**src/rtl/firebird7_in_gate1_tessent_tdr_red_load.sv**
```systemverilog
// IJTAG redundancy-repair loader: a scan segment shifts repair entries in,
// Update-DR commits them to a small FIFO, and a drain FSM hands them to the
// repair controller over a valid/ready handshake, waiting for a done pulse.
// Capture loads a status word so progress can be polled through the same
// scan path.
module firebird7_in_gate1_tessent_tdr_red_load #(
  parameter int unsigned DATA_W = 8,
  parameter int unsigned DEPTH  = 4
) (
  input  logic              ijtag_tck,
  input  logic              ijtag_reset,
  input  logic              ijtag_sel,
  input  logic              ijtag_si,
  input  logic              ijtag_ce,
  input  logic              ijtag_se,
  input  logic              ijtag_ue,
  output logic              ijtag_so,
  output logic              repair_valid,
  output logic [DATA_W-2:0] repair_addr,
  input  logic              repair_ready,
  input  logic              repair_done,
  output logic              repair_busy
);

  localparam int unsigned PTR_W = (DEPTH == 4) ? 2 : 1;

  typedef enum logic [1:0] {
    IDLE = 2'd0,
    REQ  = 2'd1,
    WAIT = 2'd2
  } state_t;

  logic [DATA_W-1:0] sr;
  logic [DATA_W-1:0] upd;
  logic [DATA_W-1:0] status;
  logic              upd_stb;
  logic [DATA_W-2:0] mem [DEPTH];
  logic [PTR_W-1:0]  wptr;
  logic [PTR_W-1:0]  rptr;
  logic [2:0]        occ;
  logic [2:0]        applied_cnt;
  logic              ovf_sticky;
  state_t            state;
  state_t            state_nxt;
  logic              capture;
  logic              push;
  logic              pop;
  logic              full;
  logic              push_ok;
  logic              ovf_set;

  // Segment control decode and FIFO push/overflow qualification
  always_comb begin
    capture = ijtag_ce & ijtag_sel;
    push    = upd_stb & upd[DATA_W-1];
    full    = (occ == 3'(DEPTH));
    // a pop on the same edge frees a slot, so a push into a full FIFO still lands
    push_ok = push & (~full | pop);
    ovf_set = push & full & ~pop;
  end

  // Status word; an overflow coinciding with capture must read back as set
  always_comb begin
    status      = '0;
    status[7]   = ovf_sticky | ovf_set;
    status[6]   = repair_busy;
    status[5:3] = applied_cnt;
    status[2:0] = occ;
  end

  // Capture/shift register, capture has priority over shift
  always_ff @(posedge ijtag_tck or negedge ijtag_reset) begin
    if (!ijtag_reset) begin
      sr <= '0;
    end else if (capture) begin
      sr <= status;
    end else if (ijtag_se && ijtag_sel) begin
      sr <= {ijtag_si, sr[DATA_W-1:1]};
    end
  end

  // Scan-out lockup latch, transparent while tck is low
  always_latch begin
    if (!ijtag_reset) begin
      ijtag_so <= 1'b0;
    end else if (!ijtag_tck) begin
      ijtag_so <= sr[0];
    end
  end

  // Update stage on the falling edge; strobe lasts until the next falling edge
  always_ff @(negedge ijtag_tck or negedge ijtag_reset) begin
    if (!ijtag_reset) begin
      upd     <= '0;
      upd_stb <= 1'b0;
    end else if (ijtag_ue && ijtag_sel) begin
      upd     <= sr;
      upd_stb <= 1'b1;
    end else begin
      upd_stb <= 1'b0;
    end
  end

  // FIFO storage; contents are don't-care until written
  always_ff @(posedge ijtag_tck) begin
    if (push_ok) begin
      mem[wptr] <= upd[DATA_W-2:0];
    end
  end

  // FIFO pointers and occupancy
  always_ff @(posedge ijtag_tck or negedge ijtag_reset) begin
    if (!ijtag_reset) begin
      wptr <= '0;
      rptr <= '0;
      occ  <= '0;
    end else begin
      if (push_ok) begin
        wptr <= wptr + 1'b1;
      end
      if (pop) begin
        rptr <= rptr + 1'b1;
      end
      case ({push_ok, pop})
        2'b10:   occ <= occ + 3'd1;
        2'b01:   occ <= occ - 3'd1;
        default: occ <= occ;
      endcase
    end
  end

  // Sticky overflow flag, cleared by a capture unless set on the same edge
  always_ff @(posedge ijtag_tck or negedge ijtag_reset) begin
    if (!ijtag_reset) begin
      ovf_sticky <= 1'b0;
    end else if (ovf_set) begin
      ovf_sticky <= 1'b1;
    end else if (capture) begin
      ovf_sticky <= 1'b0;
    end
  end

  // Saturating count of entries the repair controller reported as applied
  always_ff @(posedge ijtag_tck or negedge ijtag_reset) begin
    if (!ijtag_reset) begin
      applied_cnt <= '0;
    end else if ((state == WAIT) && repair_done && (applied_cnt != 3'd7)) begin
      applied_cnt <= applied_cnt + 3'd1;
    end
  end

  // Drain FSM state register
  always_ff @(posedge ijtag_tck or negedge ijtag_reset) begin
    if (!ijtag_reset) begin
      state <= IDLE;
    end else begin
      state <= state_nxt;
    end
  end

  // Drain FSM next state and handshake outputs (outputs depend on state only)
  always_comb begin
    state_nxt    = state;
    repair_valid = 1'b0;
    pop          = 1'b0;
    unique case (state)
      IDLE: begin
        if (occ != 3'd0) begin
          state_nxt = REQ;
        end
      end
      REQ: begin
        repair_valid = 1'b1;
        if (repair_ready) begin
          pop       = 1'b1;
          state_nxt = WAIT;
        end
      end
      WAIT: begin
        if (repair_done) begin
          state_nxt = (occ != 3'd0) ? REQ : IDLE;
        end
      end
      default: state_nxt = IDLE;
    endcase
    repair_busy = (state != IDLE);
    repair_addr = repair_valid ? mem[rptr] : '0;
  end

endmodule

```
**config.mk**
```make
export PLATFORM = ihp-sg13g2
export DESIGN_NAME = firebird7_in_gate1_tessent_tdr_red_load
export DESIGN_NICKNAME = d
export VERILOG_FILES = /design/src/rtl/firebird7_in_gate1_tessent_tdr_red_load.sv
export SDC_FILE = /design/constraint.sdc
export NUM_CORES = 1
export LEC_CHECK = 0
export ABC_AREA = 1
export ABC_CLOCK_PERIOD_IN_PS = 840
export BUFFER_PORTS_ARGS = -buffer_cell sg13g2_buf_4
export CAP_MARGIN = 20
export CORE_MARGIN = 25
export CORE_UTILIZATION = 52
export CTS_BUF_LIST = sg13g2_buf_8 sg13g2_buf_16
export CTS_CLUSTER_SIZE = 6
export DETAILED_ROUTE_END_ITERATION = 16
export GPL_TIMING_DRIVEN = 0
export HOLD_SLACK_MARGIN = 0.06
export PLACE_DENSITY = 0.76
export SYNTH_ARGS = -nofsm -noshare
export SYNTH_HDL_FRONTEND = slang
export SYNTH_SLANG_ARGS = --single-unit
export TNS_END_PERCENT = 1
```
**constraint.sdc**
```tcl
create_clock -name ijtag_tck -period 0.84 [get_ports ijtag_tck]
set_input_delay 0.126 -clock ijtag_tck [delete_from_list [all_inputs] [get_ports ijtag_tck]]
set_output_delay 0.126 -clock ijtag_tck [all_outputs]
set_load 0.01 [all_outputs]
```
Word level (Yosys, flattened, before mapping)
Memories as Yosys holds them, arrays and structs flattened.
Index checks and enable logic that the tools add are counted.
{ "word_totals": {"latch_bits": 1, "mem_count": 1, "input_bits": 9, "ff_bits": 30, "mem_bits_ro": 0, "output_inout_bits": 10, "mem_bits_rw": 28} }
{ "classes": {"n_addsub": 5, "shift": 0, "n_reduce_logical": 11, "eq_ne": 9, "n_mul": 0, "div": 0, "n_mux": 21, "magnitude_cmp": 0, "bitwise_logic": 9} }
{ "mem_list": {"columns": ["name", "depth", "word_bits", "read_ports", "rd_clocked_by_memory_dff", "write_ports", "line", "source"], "rows": [
  ["mem", 4, 7, 1, 0, 1, "37", "logic [DATA_W-2:0] mem [DEPTH];"]
]} }
{ "op_table": {"columns": ["op", "count"], "rows": [
  ["8-bit 2-to-1 mux", 2],
  ["1-bit 2-to-1 mux", 13],
  ["2-bit nonzero test", 4],
  ["7-bit 2-to-1 mux", 1],
  ["3-bit by 1-bit adder with 3-bit output, second input constant", 2],
  ["2-bit 2-to-1 mux", 3],
  ["2-bit inequality test, second input constant", 3],
  ["2-bit one-hot mux with 3 select lines", 1],
  ["3-bit one-hot mux with 2 select lines", 1],
  ["1-bit bitwise AND", 5],
  ["2-bit by 1-bit adder with 2-bit output, second input constant", 2],
  ["2-bit by 1-bit == test with 1-bit output, second input constant", 2],
  ["2-bit == test, second input constant", 2],
  ["1-bit logical AND", 4],
  ["3-bit == test, second input constant", 1],
  ["3-bit inequality test, second input constant", 1],
  ["3-bit AND reduction", 1],
  ["3-bit nonzero test", 1],
  ["3-bit by 1-bit subtractor with 3-bit output, second input constant", 1],
  ["2-bit logical NOT", 1],
  ["1-bit NOT", 2],
  ["1-bit OR", 2]
]} }

Longest topological paths before layout
Gate-level depths: netlist of run 1.
{ "logic_depth": {"word_depth": 6, "mapped_depth": 8} }

==> results of run 1 <==
## state kept, by name, summed over array words and instances (netlist names)
signal and flops:
ijtag_so 1, upd_stb 1, mem 28, rptr 2
wptr 2, sr 8, ovf_sticky 1, applied_cnt 3
upd 8, state 2, occ 3
## worst register-to-register path: cells and delay by family, from the launching register on
| family | cells | stage delay [ps] |
|---|---|---|
| simple gates | 2 | 180 |
| buf+inv | 4 | 320 |
| flops | 1 | 190 |
| compound gates | 1 | 70 |
## what timing repair did
action | in CTS | in global routing
setup endpoints to repair | 55 | 56
hold endpoints to repair | 12 | 0
setup buffers | 12 | 2
pin swaps | 12 | 8
gates cloned | 0 | 0
resized for setup | 54 | 22
hold buffers | 6 | 0
## power by group through the flow
stage | Combinational (µW) | Clock (µW) | Sequential, µW
after floorplan | 1590 | 56.7 | 5550
after global placement | 2270 | 56.7 | 5630
after detailed placement | 2420 | 56.7 | 5670
after CTS | 2810 | 4690 | 5680
after global routing | 3310 | 4880 | 5790
final | 3010 | 4650 | 5710
## final cells by class
| type | count | share of cell area, % |
|---|---|---|
| inverter | 40 | 3.70 |
| multi-input combinational | 195 | 24.8 |
| clock inverter | 18 | 1.37 |
| sequential | 59 | 40.3 |
| tie | 28 | 2.84 |
| buffer | 12 | 2.69 |
| timing repair buffer | 54 | 11.8 |
| clock buffer | 23 | 12.4 |
## cells in the mapped netlist, drive strengths merged
cell    number
nand2b      17
and3         1
nand3b       1
xnor2        6
buf         13
nor3         6
inv         41
nor2b        3
dfrbpq      58
tiehi        1
dlhq         1
a21oi       16
nand4        1
a221oi       6
nor2        10
o21ai       50
nand2       59
nand3       19
## kinds of logic after synthesis
logic type,synth area share (%)
buf+inv,7.77
flops,56.9
xor+xnor,1.74
other cells,0.145
compound gates,13.7
simple gates,19.1
latches,0.618
## per-layer routing
| metal | part of all wire, % | GRT usage [%] |
|---|---|---|
| Metal4 | 4.9 | 0.589 |
| Metal3 | 38 | 9.33 |
| Metal5 | 0.19 | 0 |
| Metal2 | 57 | 17.9 |
## path summary, 6_finish.rpt
kind                             start         end  cells after the start
setup / recovery               upd_stb   mem[3][5]                      7
hold / removal                ijtag_ce       sr[7]                      4
setup reg to reg               upd_stb   mem[3][5]                      7
hold reg to reg                 upd[5]      upd[5]                      2
max in group asynchronous  ijtag_reset      upd[5]                      3
max in group gated         ijtag_reset  clock gate                      5
min in group gated         ijtag_reset  clock gate                      5
min in group asynchronous  ijtag_reset     rptr[1]                      3
## per-stage QoR
stage	power, µW	instance area, µm²	setup slack, ps
after floorplan	7190	5200	-342
after global placement	7960	5460	-515
after detailed placement	8140	5580	-716
after CTS	13200	7010	-482
after global routing	14000	7160	-555
final	13400	7160	-493
==> metrics.yaml, run 1 <==
outcome: "complete, but fails checks"
failing_checks: "fanout limit, setup timing"
antenna_found_initial: 0
layout.filler_cells: 360
totalWireLength_um: 9900
drv_fanout: 1
timing_worst_slew_pin_value_ps: 210
metal4_length_um: 488
worst_path_dominant_cell_family: "buffers and inverters"
final-hold-violation-count: 0
ys_seq_elements: 59
global_route_wire_length_before_repair_um: 15700
yosysTopAreaCell: "sg13g2_dfrbpq_1"
critPathCaptureType: "register"
worst-path-buf-inv: 4
power_leakage_uw: 0.200
syn_warnings: 1
post_route_cells_drive_above_1_share_pct: 23.5
start_kind: "register"
global_route.overflow_total: 0
initial_utilization_pct: 54.2
clk-insertion-delay-late_ps: 370
clkPwrFrac_pct: 34.8
final_weighted_congestion_in_routability_driven_placement: 0.482
share_comb_of_total_power_pct: 22.5
critical_path_required_ps: 1060
num_io_pins: 19
fin_setup_tns_ps: -19390
critical_path_peak_fanout: 8
grt_setup_unrepaired: "yes"
finish.cell_count_without_fillers: 429
place_hpwl_um: 6660
finalCoreUtilization_pct: 77.7
worst_ep_arrival_time_ps: 1550
clk_transition_reported_paths_ps: 30
metal3_length_um: 3790
slew-limit-headroom_pct: 91.6
metal2Wirelength_um: 5600
min_path_type: "in -> reg"
dieArea_um2: 21900
routed_via_density: 5.61
wl_per_cell_um: 23.1
port_buffers: 18
die-height_um: 148
mostFrequentLayoutCells: "sg13g2_nand2_1, sg13g2_dfrbpq_1, sg13g2_o21ai_1, sg13g2_inv_1, sg13g2_tiehi"
tapCellCount: 0
peakVddDrop_mv: 18.0
netSwitchingPower_uw: 3240
critical_path_class: "reg -> reg"
p_sw_share_pct: 24.2
number_of_distinct_standard_cells_referenced_by_the_synthesized_netlist: 24
postSynthAreaPerCell_um2: 16.2
critical_path_cell_list: "nand2_2, inv_4, nand3b_1, buf_2, buf_8, buf_16, o21ai_1"
multiInputGateArea_um2: 1780
whs_ps: 84.0
r2r_setup_slack_ps: -490
diodes: 0
crit_slowest_cell: "sg13g2_dfrbpq_1"
critical_path.max_stage_delay_ps: 190
grt_use_total_pct: 6.67
numPlacedInstances: 370
synth_top_cell_area_share_pct: 56.9
pwr-share-seq_pct: 42.7
fin_skew_ps: 25.1
synth_area_um2: 5000
timing_max_transition_violations_final: 0
syn_inst: 309
synth.area.top_cells: "sg13g2_dfrbpq_1, sg13g2_o21ai_1, sg13g2_nand2_1"
grt_max_degree: 17
area_of_the_core_um2: 9210
final_common_cell: "sg13g2_nand2_1"
routed-via-count: 2406
cap_violations: 0
p_per_area_nw_per_um2: 1870
final-seq-area_um2: 2880
first_pass_iters: 4
fp.dieW_um: 148
internal_power_uw: 10100
layout-area-overhead-vs-synth_pct: 43.3
final_critical_path_setup_slack_ps: -493
final-setup-viol-count: 47
grt_pass1_vias: 2445
cts_tree: "built"
rows: 25
drt_iter0_markers: 115
drt_drc_violations_left: 0
finish.net_count: 431
residual_antenna_violating_net_count_after_detailed_routing: 0
Note: power is estimated with default switching activity, not from simulation.
==> run 2: changes to the inputs <==
- RECOVER_POWER: unset -> 50
==> metrics.yaml, run 2 (synthesis gave the netlist of run 1 again) <==
outcome: "complete, but fails checks"
grt_max_degree: 17  # unchanged
critical_path_required_ps: 1060  # about the same
peakVddDrop_mv: 18.0  # about the same
routed-via-count: 2420  # +0.58%
totalWireLength_um: 9890  # about the same
clk_transition_reported_paths_ps: 30  # about the same
start_kind: "register"
internal_power_uw: 10100  # about the same
worst_path_dominant_cell_family: "buffers and inverters"
global_route.overflow_total: 0  # unchanged
layout.filler_cells: 360  # unchanged
drv_fanout: 1  # unchanged
timing_max_transition_violations_final: 0  # unchanged
finish.net_count: 431  # unchanged
worst_ep_arrival_time_ps: 1550  # about the same
layout-area-overhead-vs-synth_pct: 42.9
mostFrequentLayoutCells: "sg13g2_nand2_1, sg13g2_dfrbpq_1, sg13g2_o21ai_1, sg13g2_inv_1, sg13g2_tiehi"
largest_registers: "mem (28), sr (8), upd (8)"
antenna_found_initial: 0  # unchanged
die-height_um: 148  # unchanged
netSwitchingPower_uw: 3240  # about the same
residual_antenna_violating_net_count_after_detailed_routing: 0  # unchanged
share_comb_of_total_power_pct: 22.5  # about the same
final_common_cell: "sg13g2_nand2_1"
wl_per_cell_um: 23.1  # about the same
area_of_the_core_um2: 9210  # unchanged
power_leakage_uw: 0.201  # +0.33%
number_of_flip_flops_in_the_largest_register: 28  # unchanged
timing_worst_slew_pin_value_ps: 225  # +15.1 ps
rows: 25  # unchanged
final-hold-violation-count: 0  # unchanged
place_hpwl_um: 6660  # unchanged
tapCellCount: 0  # unchanged
pwr-share-seq_pct: 42.7  # about the same
critPathCaptureType: "register"
preCtsSetupSlack_ps: -716  # unchanged
critical_path_cell_list: "nand2_2, inv_4, nand3b_1, buf_2, buf_8, buf_16, o21ai_1"
port_buffers: 18  # unchanged
critical_path_class: "reg -> reg"
final_weighted_congestion_in_routability_driven_placement: 0.482  # unchanged
p_per_area_nw_per_um2: 1870  # +0.21%
r2r_setup_slack_ps: -490  # about the same
clkPwrFrac_pct: 34.8  # about the same
routed_via_density: 5.64  # +0.58%
fin_skew_ps: 25.1  # -0.00470 ps
p_sw_share_pct: 24.2  # about the same
failing_checks: "fanout limit, setup timing"
fin_setup_tns_ps: -19670  # -280 ps
critical_path_peak_fanout: 8  # unchanged
final_critical_path_setup_slack_ps: -494  # -0.971 ps
global_route_wire_length_before_repair_um: 15700  # unchanged
initial_utilization_pct: 54.2  # unchanged
drt_drc_violations_left: 0  # unchanged
final-setup-viol-count: 48  # +2.1%
slew-limit-headroom_pct: 91.0  # -0.60 points
crit_slowest_cell: "sg13g2_dfrbpq_1"
num_io_pins: 19  # unchanged
post_route_cells_drive_above_1_share_pct: 22.8  # -0.70 points
cts_tree: "built"
critical_path.max_stage_delay_ps: 190  # about the same
min_path_type: "in -> reg"
dieArea_um2: 21900  # unchanged
grt_use_total_pct: 6.67  # unchanged
grt_pass1_vias: 2445  # unchanged
grt_setup_unrepaired: "yes"
cap_violations: 0  # unchanged
diodes: 0  # unchanged
worst-path-buf-inv: 4  # unchanged
fp.dieW_um: 148  # unchanged
drt_iter0_markers: 117  # +1.7%
reg_with_most_ffs: "mem"
clk-insertion-delay-late_ps: 370  # about the same
first_pass_iters: 4  # unchanged
==> run 2: area by class of cell <==
type,count,area [µm²],area share (%)
flip-flops and latches,59,2880,40.4
multi-input cells,195,1780,24.9
clock buffers,23,891,12.5
repair buffers,54,829,11.6
inverters,40,265,3.71
tie cells,28,203,2.85
plain buffers,12,192,2.69
clock inverters,18,98.0,1.37
==> run 2: worst reg2reg max path, stage delays in order (launching register included) <==
cell             delay [ps]
sg13g2_dfrbpq_1         190
sg13g2_nand2_2           80
sg13g2_inv_4             60
sg13g2_nand3b_1         100
sg13g2_buf_2            110
sg13g2_buf_8             80
sg13g2_buf_16            70
sg13g2_o21ai_1           70
==> run 2: path summary, 6_finish.rpt <==
check,from,endpoint,cells after the start
setup reg to reg,upd_stb,mem[3][5],7
hold / removal,ijtag_sel,sr[6],4
setup / recovery,upd_stb,mem[3][5],7
max in group asynchronous,ijtag_reset,upd[5],3
max in group gated,ijtag_reset,clock gate,5
min in group asynchronous,ijtag_reset,wptr[0],3
min in group gated,ijtag_reset,clock gate,5
hold reg to reg,upd[5],upd[5],2
==> run 2: power groups by stage <==
stage	logic, µW	registers [µW]	clock network [µW]
after global placement	2270	5630	56.7
after global routing	3310	5790	4880
after floorplan	1590	5550	56.7
final	3010	5710	4650
after CTS	2810	5680	4690
after detailed placement	2420	5670	56.7
==> run 2: metrics by stage <==
step,utilization [%],cells,hold WS [ps],power (µW),area (µm²)
6_report,77.5,429,102,13400,7140
5_1_grt,77.5,429,104,14000,7140
4_1_cts,76.2,427,68.5,13200,7010
3_5_place_dp,60.6,370,276,8140,5580
3_3_place_gp,59.3,354,-109,7960,5460
2_1_floorplan,-,336,-294,7190,5200
==> run 2: what timing repair did <==
item,CTS,global route
pin swaps,12,8
hold buffers,6,0
gates resized for setup,54,22
setup buffers,12,2
setup endpoints to repair,55,56
endpoints found under the hold margin,12,0
==> run 2: layer usage <==
| metal | wire length (µm) | track usage, % |
|---|---|---|
| Metal2 | 5600 | 17.9 |
| Metal3 | 3790 | 9.33 |
| Metal4 | 473 | 0.589 |
| Metal5 | 19 | 0 |
==> run 3: changes to the inputs <==
--- a/config.mk
+++ b/config.mk
@@ -7,5 +7,5 @@
 export LEC_CHECK = 0
 export ABC_AREA = 1
-export ABC_CLOCK_PERIOD_IN_PS = 840
+export ABC_CLOCK_PERIOD_IN_PS = 1300
 export BUFFER_PORTS_ARGS = -buffer_cell sg13g2_buf_4
 export CAP_MARGIN = 20
@@ -15,7 +15,8 @@
 export CTS_CLUSTER_SIZE = 6
 export DETAILED_ROUTE_END_ITERATION = 16
+export GPL_ROUTABILITY_DRIVEN = 0
 export GPL_TIMING_DRIVEN = 0
 export HOLD_SLACK_MARGIN = 0.06
-export PLACE_DENSITY = 0.76
+export PLACE_DENSITY = 0.73
 export RECOVER_POWER = 50
 export SYNTH_ARGS = -nofsm -noshare
==> constraint.sdc (replaced) <==
create_clock -name ijtag_tck -period 1.3 [get_ports ijtag_tck]
set_input_delay 0.195 -clock ijtag_tck [delete_from_list [all_inputs] [get_ports ijtag_tck]]
set_output_delay 0.195 -clock ijtag_tck [all_outputs]
set_load 0.005 [all_outputs]
==> metrics.yaml, run 3 (synthesis gave the netlist of run 1 again) <==
drt_iter0_markers: 117  # unchanged
drt_drc_violations_left: 0  # unchanged
slew-limit-headroom_pct: 89.8  # -1.2 points
critPathCaptureType: "register"
outcome: "complete, but fails checks"
reg_with_most_ffs: "mem"
clk-insertion-delay-late_ps: 370  # about the same
layout.cell_area.non_filler_um2: 7120  # -0.25%
worst-path-buf-inv: 4  # unchanged
totalPowerFinal_uw: 8620  # -36%
critical_path.reg2reg.endpoint: "mem[3][4]"
area_of_the_core_um2: 9210  # unchanged
r2r_setup_slack_ps: -290  # +200 ps
rows: 25  # unchanged
grt_max_degree: 17  # unchanged
post_route_cells_drive_above_1_share_pct: 19.2  # -3.6 points
largest_registers: "mem (28), sr (8), upd (8)"
layout-area-overhead-vs-synth_pct: 42.6
final-seq-area_um2: 2870  # -0.38%
clk_transition_reported_paths_ps: 30  # about the same
critical_path_class: "reg -> reg"
global_route.overflow_total: 0  # unchanged
place_hpwl_um: 6520  # -2.0%
critical_path.max_stage_delay_ps: 190  # about the same
worst_hold_path.num_cells: 3  # -1
grt_use_total_pct: 6.58  # -0.092 points
wl_per_cell_um: 22.9  # -0.70%
num_io_pins: 19  # unchanged
timing_worst_slew_pin_value_ps: 255  # +30.0 ps
multiInputGateArea_um2: 1780  # unchanged
timing_max_transition_violations_final: 0  # unchanged
p_per_area_nw_per_um2: 1210  # -35%
dieArea_um2: 21900  # unchanged
number_of_flip_flops_in_the_largest_register: 28  # unchanged
cp_common_cell: "sg13g2_buf_2"
fin_skew_ps: 28.6  # +3.51 ps
global_route_wire_length_before_repair_um: 15600  # -1.1%
grt_setup_unrepaired: "yes"
start_kind: "register"
port_buffers: 18  # unchanged
critical_path_cell_list: "nand2_2, inv_4, nand3b_1, buf_2, buf_8, buf_2, o21ai_1"
first_pass_iters: 4  # unchanged
fp.dieW_um: 148  # unchanged
crit_slowest_cell: "sg13g2_dfrbpq_2"
tapCellCount: 0  # unchanged
final-setup-viol-count: 43  # -10%
antenna_found_initial: 0  # unchanged
critical_path.reg2reg.startpoint: "upd[7]"
critical_path_required_ps: 1520  # +460 ps
postPlaceCellArea_um2: 5570  # -0.13%
min_path_type: "in -> reg"
power_leakage_uw: 0.196  # -2.4%
cts_tree: "built"
cap_violations: 0  # unchanged
residual_antenna_violating_net_count_after_detailed_routing: 0  # unchanged
routed_via_density: 5.65  # +0.22%
mostFrequentLayoutCells: "sg13g2_dfrbpq_1, sg13g2_inv_1, sg13g2_nand2_1, sg13g2_o21ai_1, sg13g2_tiehi"
final_common_cell: "sg13g2_dfrbpq_1"
critical_path_peak_fanout: 8  # unchanged
totalWireLength_um: 9770  # -1.2%
final-hold-violation-count: 0  # unchanged
worstHoldEndpoint: "sr[6]"
finalCoreUtilization_pct: 77.3  # -0.20 points
worstHoldStart: "ijtag_ce"
grt_pass1_vias: 2494  # +2.0%
initial_utilization_pct: 54.2  # unchanged
finish.net_count: 429  # -0.46%
failing_checks: "fanout limit, setup timing"
routed-via-count: 2414  # -0.25%
r2r.worst_path.cells: 7  # unchanged
layout.filler_cells: 386  # +7.2%
peakVddDrop_mv: 12.8  # -29%
critical_path_depth: 7  # unchanged
worst_ep_arrival_time_ps: 1810  # +260 ps
die-height_um: 148  # unchanged
diodes: 0  # unchanged
final_critical_path_setup_slack_ps: -289  # +204 ps
worst_path_dominant_cell_family: "buffers and inverters"
drv_fanout: 1  # unchanged
run 3: cell types whose count changed in the layout (fill, tap and decap cells not counted), sizes merged:
cell / delta
buf: -2
dlygate4sd2: +1
dlygate4sd3: -1
run 3: through the flow:
| stage | setup TNS (ps) | cells | setup WS [ps] | hold WS, ps |
|---|---|---|---|---|
| 2_1_floorplan | -3440 | 336 | -112 | -455 |
| 3_3_place_gp | -9270 | 354 | -295 | -273 |
| 3_5_place_dp | -15650 | 369 | -493 | -80.7 |
| 4_1_cts | -9180 | 425 | -291 | 79.0 |
| 5_1_grt | -11940 | 427 | -359 | 89.1 |
| 6_report | -8880 | 427 | -289 | 90.3 |
run 3: how the worst max path moves through the flow:
stage	endpoint	slack [ps]	from
6_report	mem[3][4]	-290	upd[7]
3_3_place_gp	mem[0][5]	-300	upd[7]
5_1_grt	mem[3][4]	-360	upd[7]
2_1_floorplan	mem[0][0]	-110	upd[7]
3_5_place_dp	mem[0][5]	-490	upd[7]
4_1_cts	mem[3][6]	-290	upd[7]
run 3: metal layers:
metal | GRT usage (%) | up-vias | routed length (µm)
Metal4 | 0.189 | 0 | 506
Metal3 | 9.99 | 61 | 3980
Metal1 | - | 1261 | -
Metal2 | 17.0 | 1092 | 5280
Metal5 | 0 | - | 0
run 3: power breakdown:
group / total (µW) / switching (µW) / internal, µW
sequential: 3650 / 270 / 3380
combinational: 1950 / 977 / 978
clock: 3010 / 795 / 2220
total: 8620 / 2040 / 6580
run 3: layout make-up:
| type | instances | share of cell area, % |
|---|---|---|
| plain buffers | 13 | 3.08 |
| clock buffers | 23 | 12.5 |
| clock inverters | 18 | 1.38 |
| inverters | 40 | 3.49 |
| multi-input cells | 195 | 24.9 |
| flip-flops and latches | 59 | 40.4 |
| tie cells | 28 | 2.85 |
| repair buffers | 51 | 11.4 |
run 3: timing repair:
action	4_1_cts	5_1_grt
pin swaps	8	7
hold endpoints to repair	3	0
setup buffers	11	2
hold buffers	5	0
resized for setup	45	17
setup endpoints to repair	43	49
run 3: tightest hold or removal path: cells and delay by family:
| family | cells | cell delay [ps] |
|---|---|---|
| AO/OA/AOI/OAI | 1 | 70 |
| AND/OR/NAND/NOR | 1 | 60 |
| buffers and inverters | 1 | 80 |
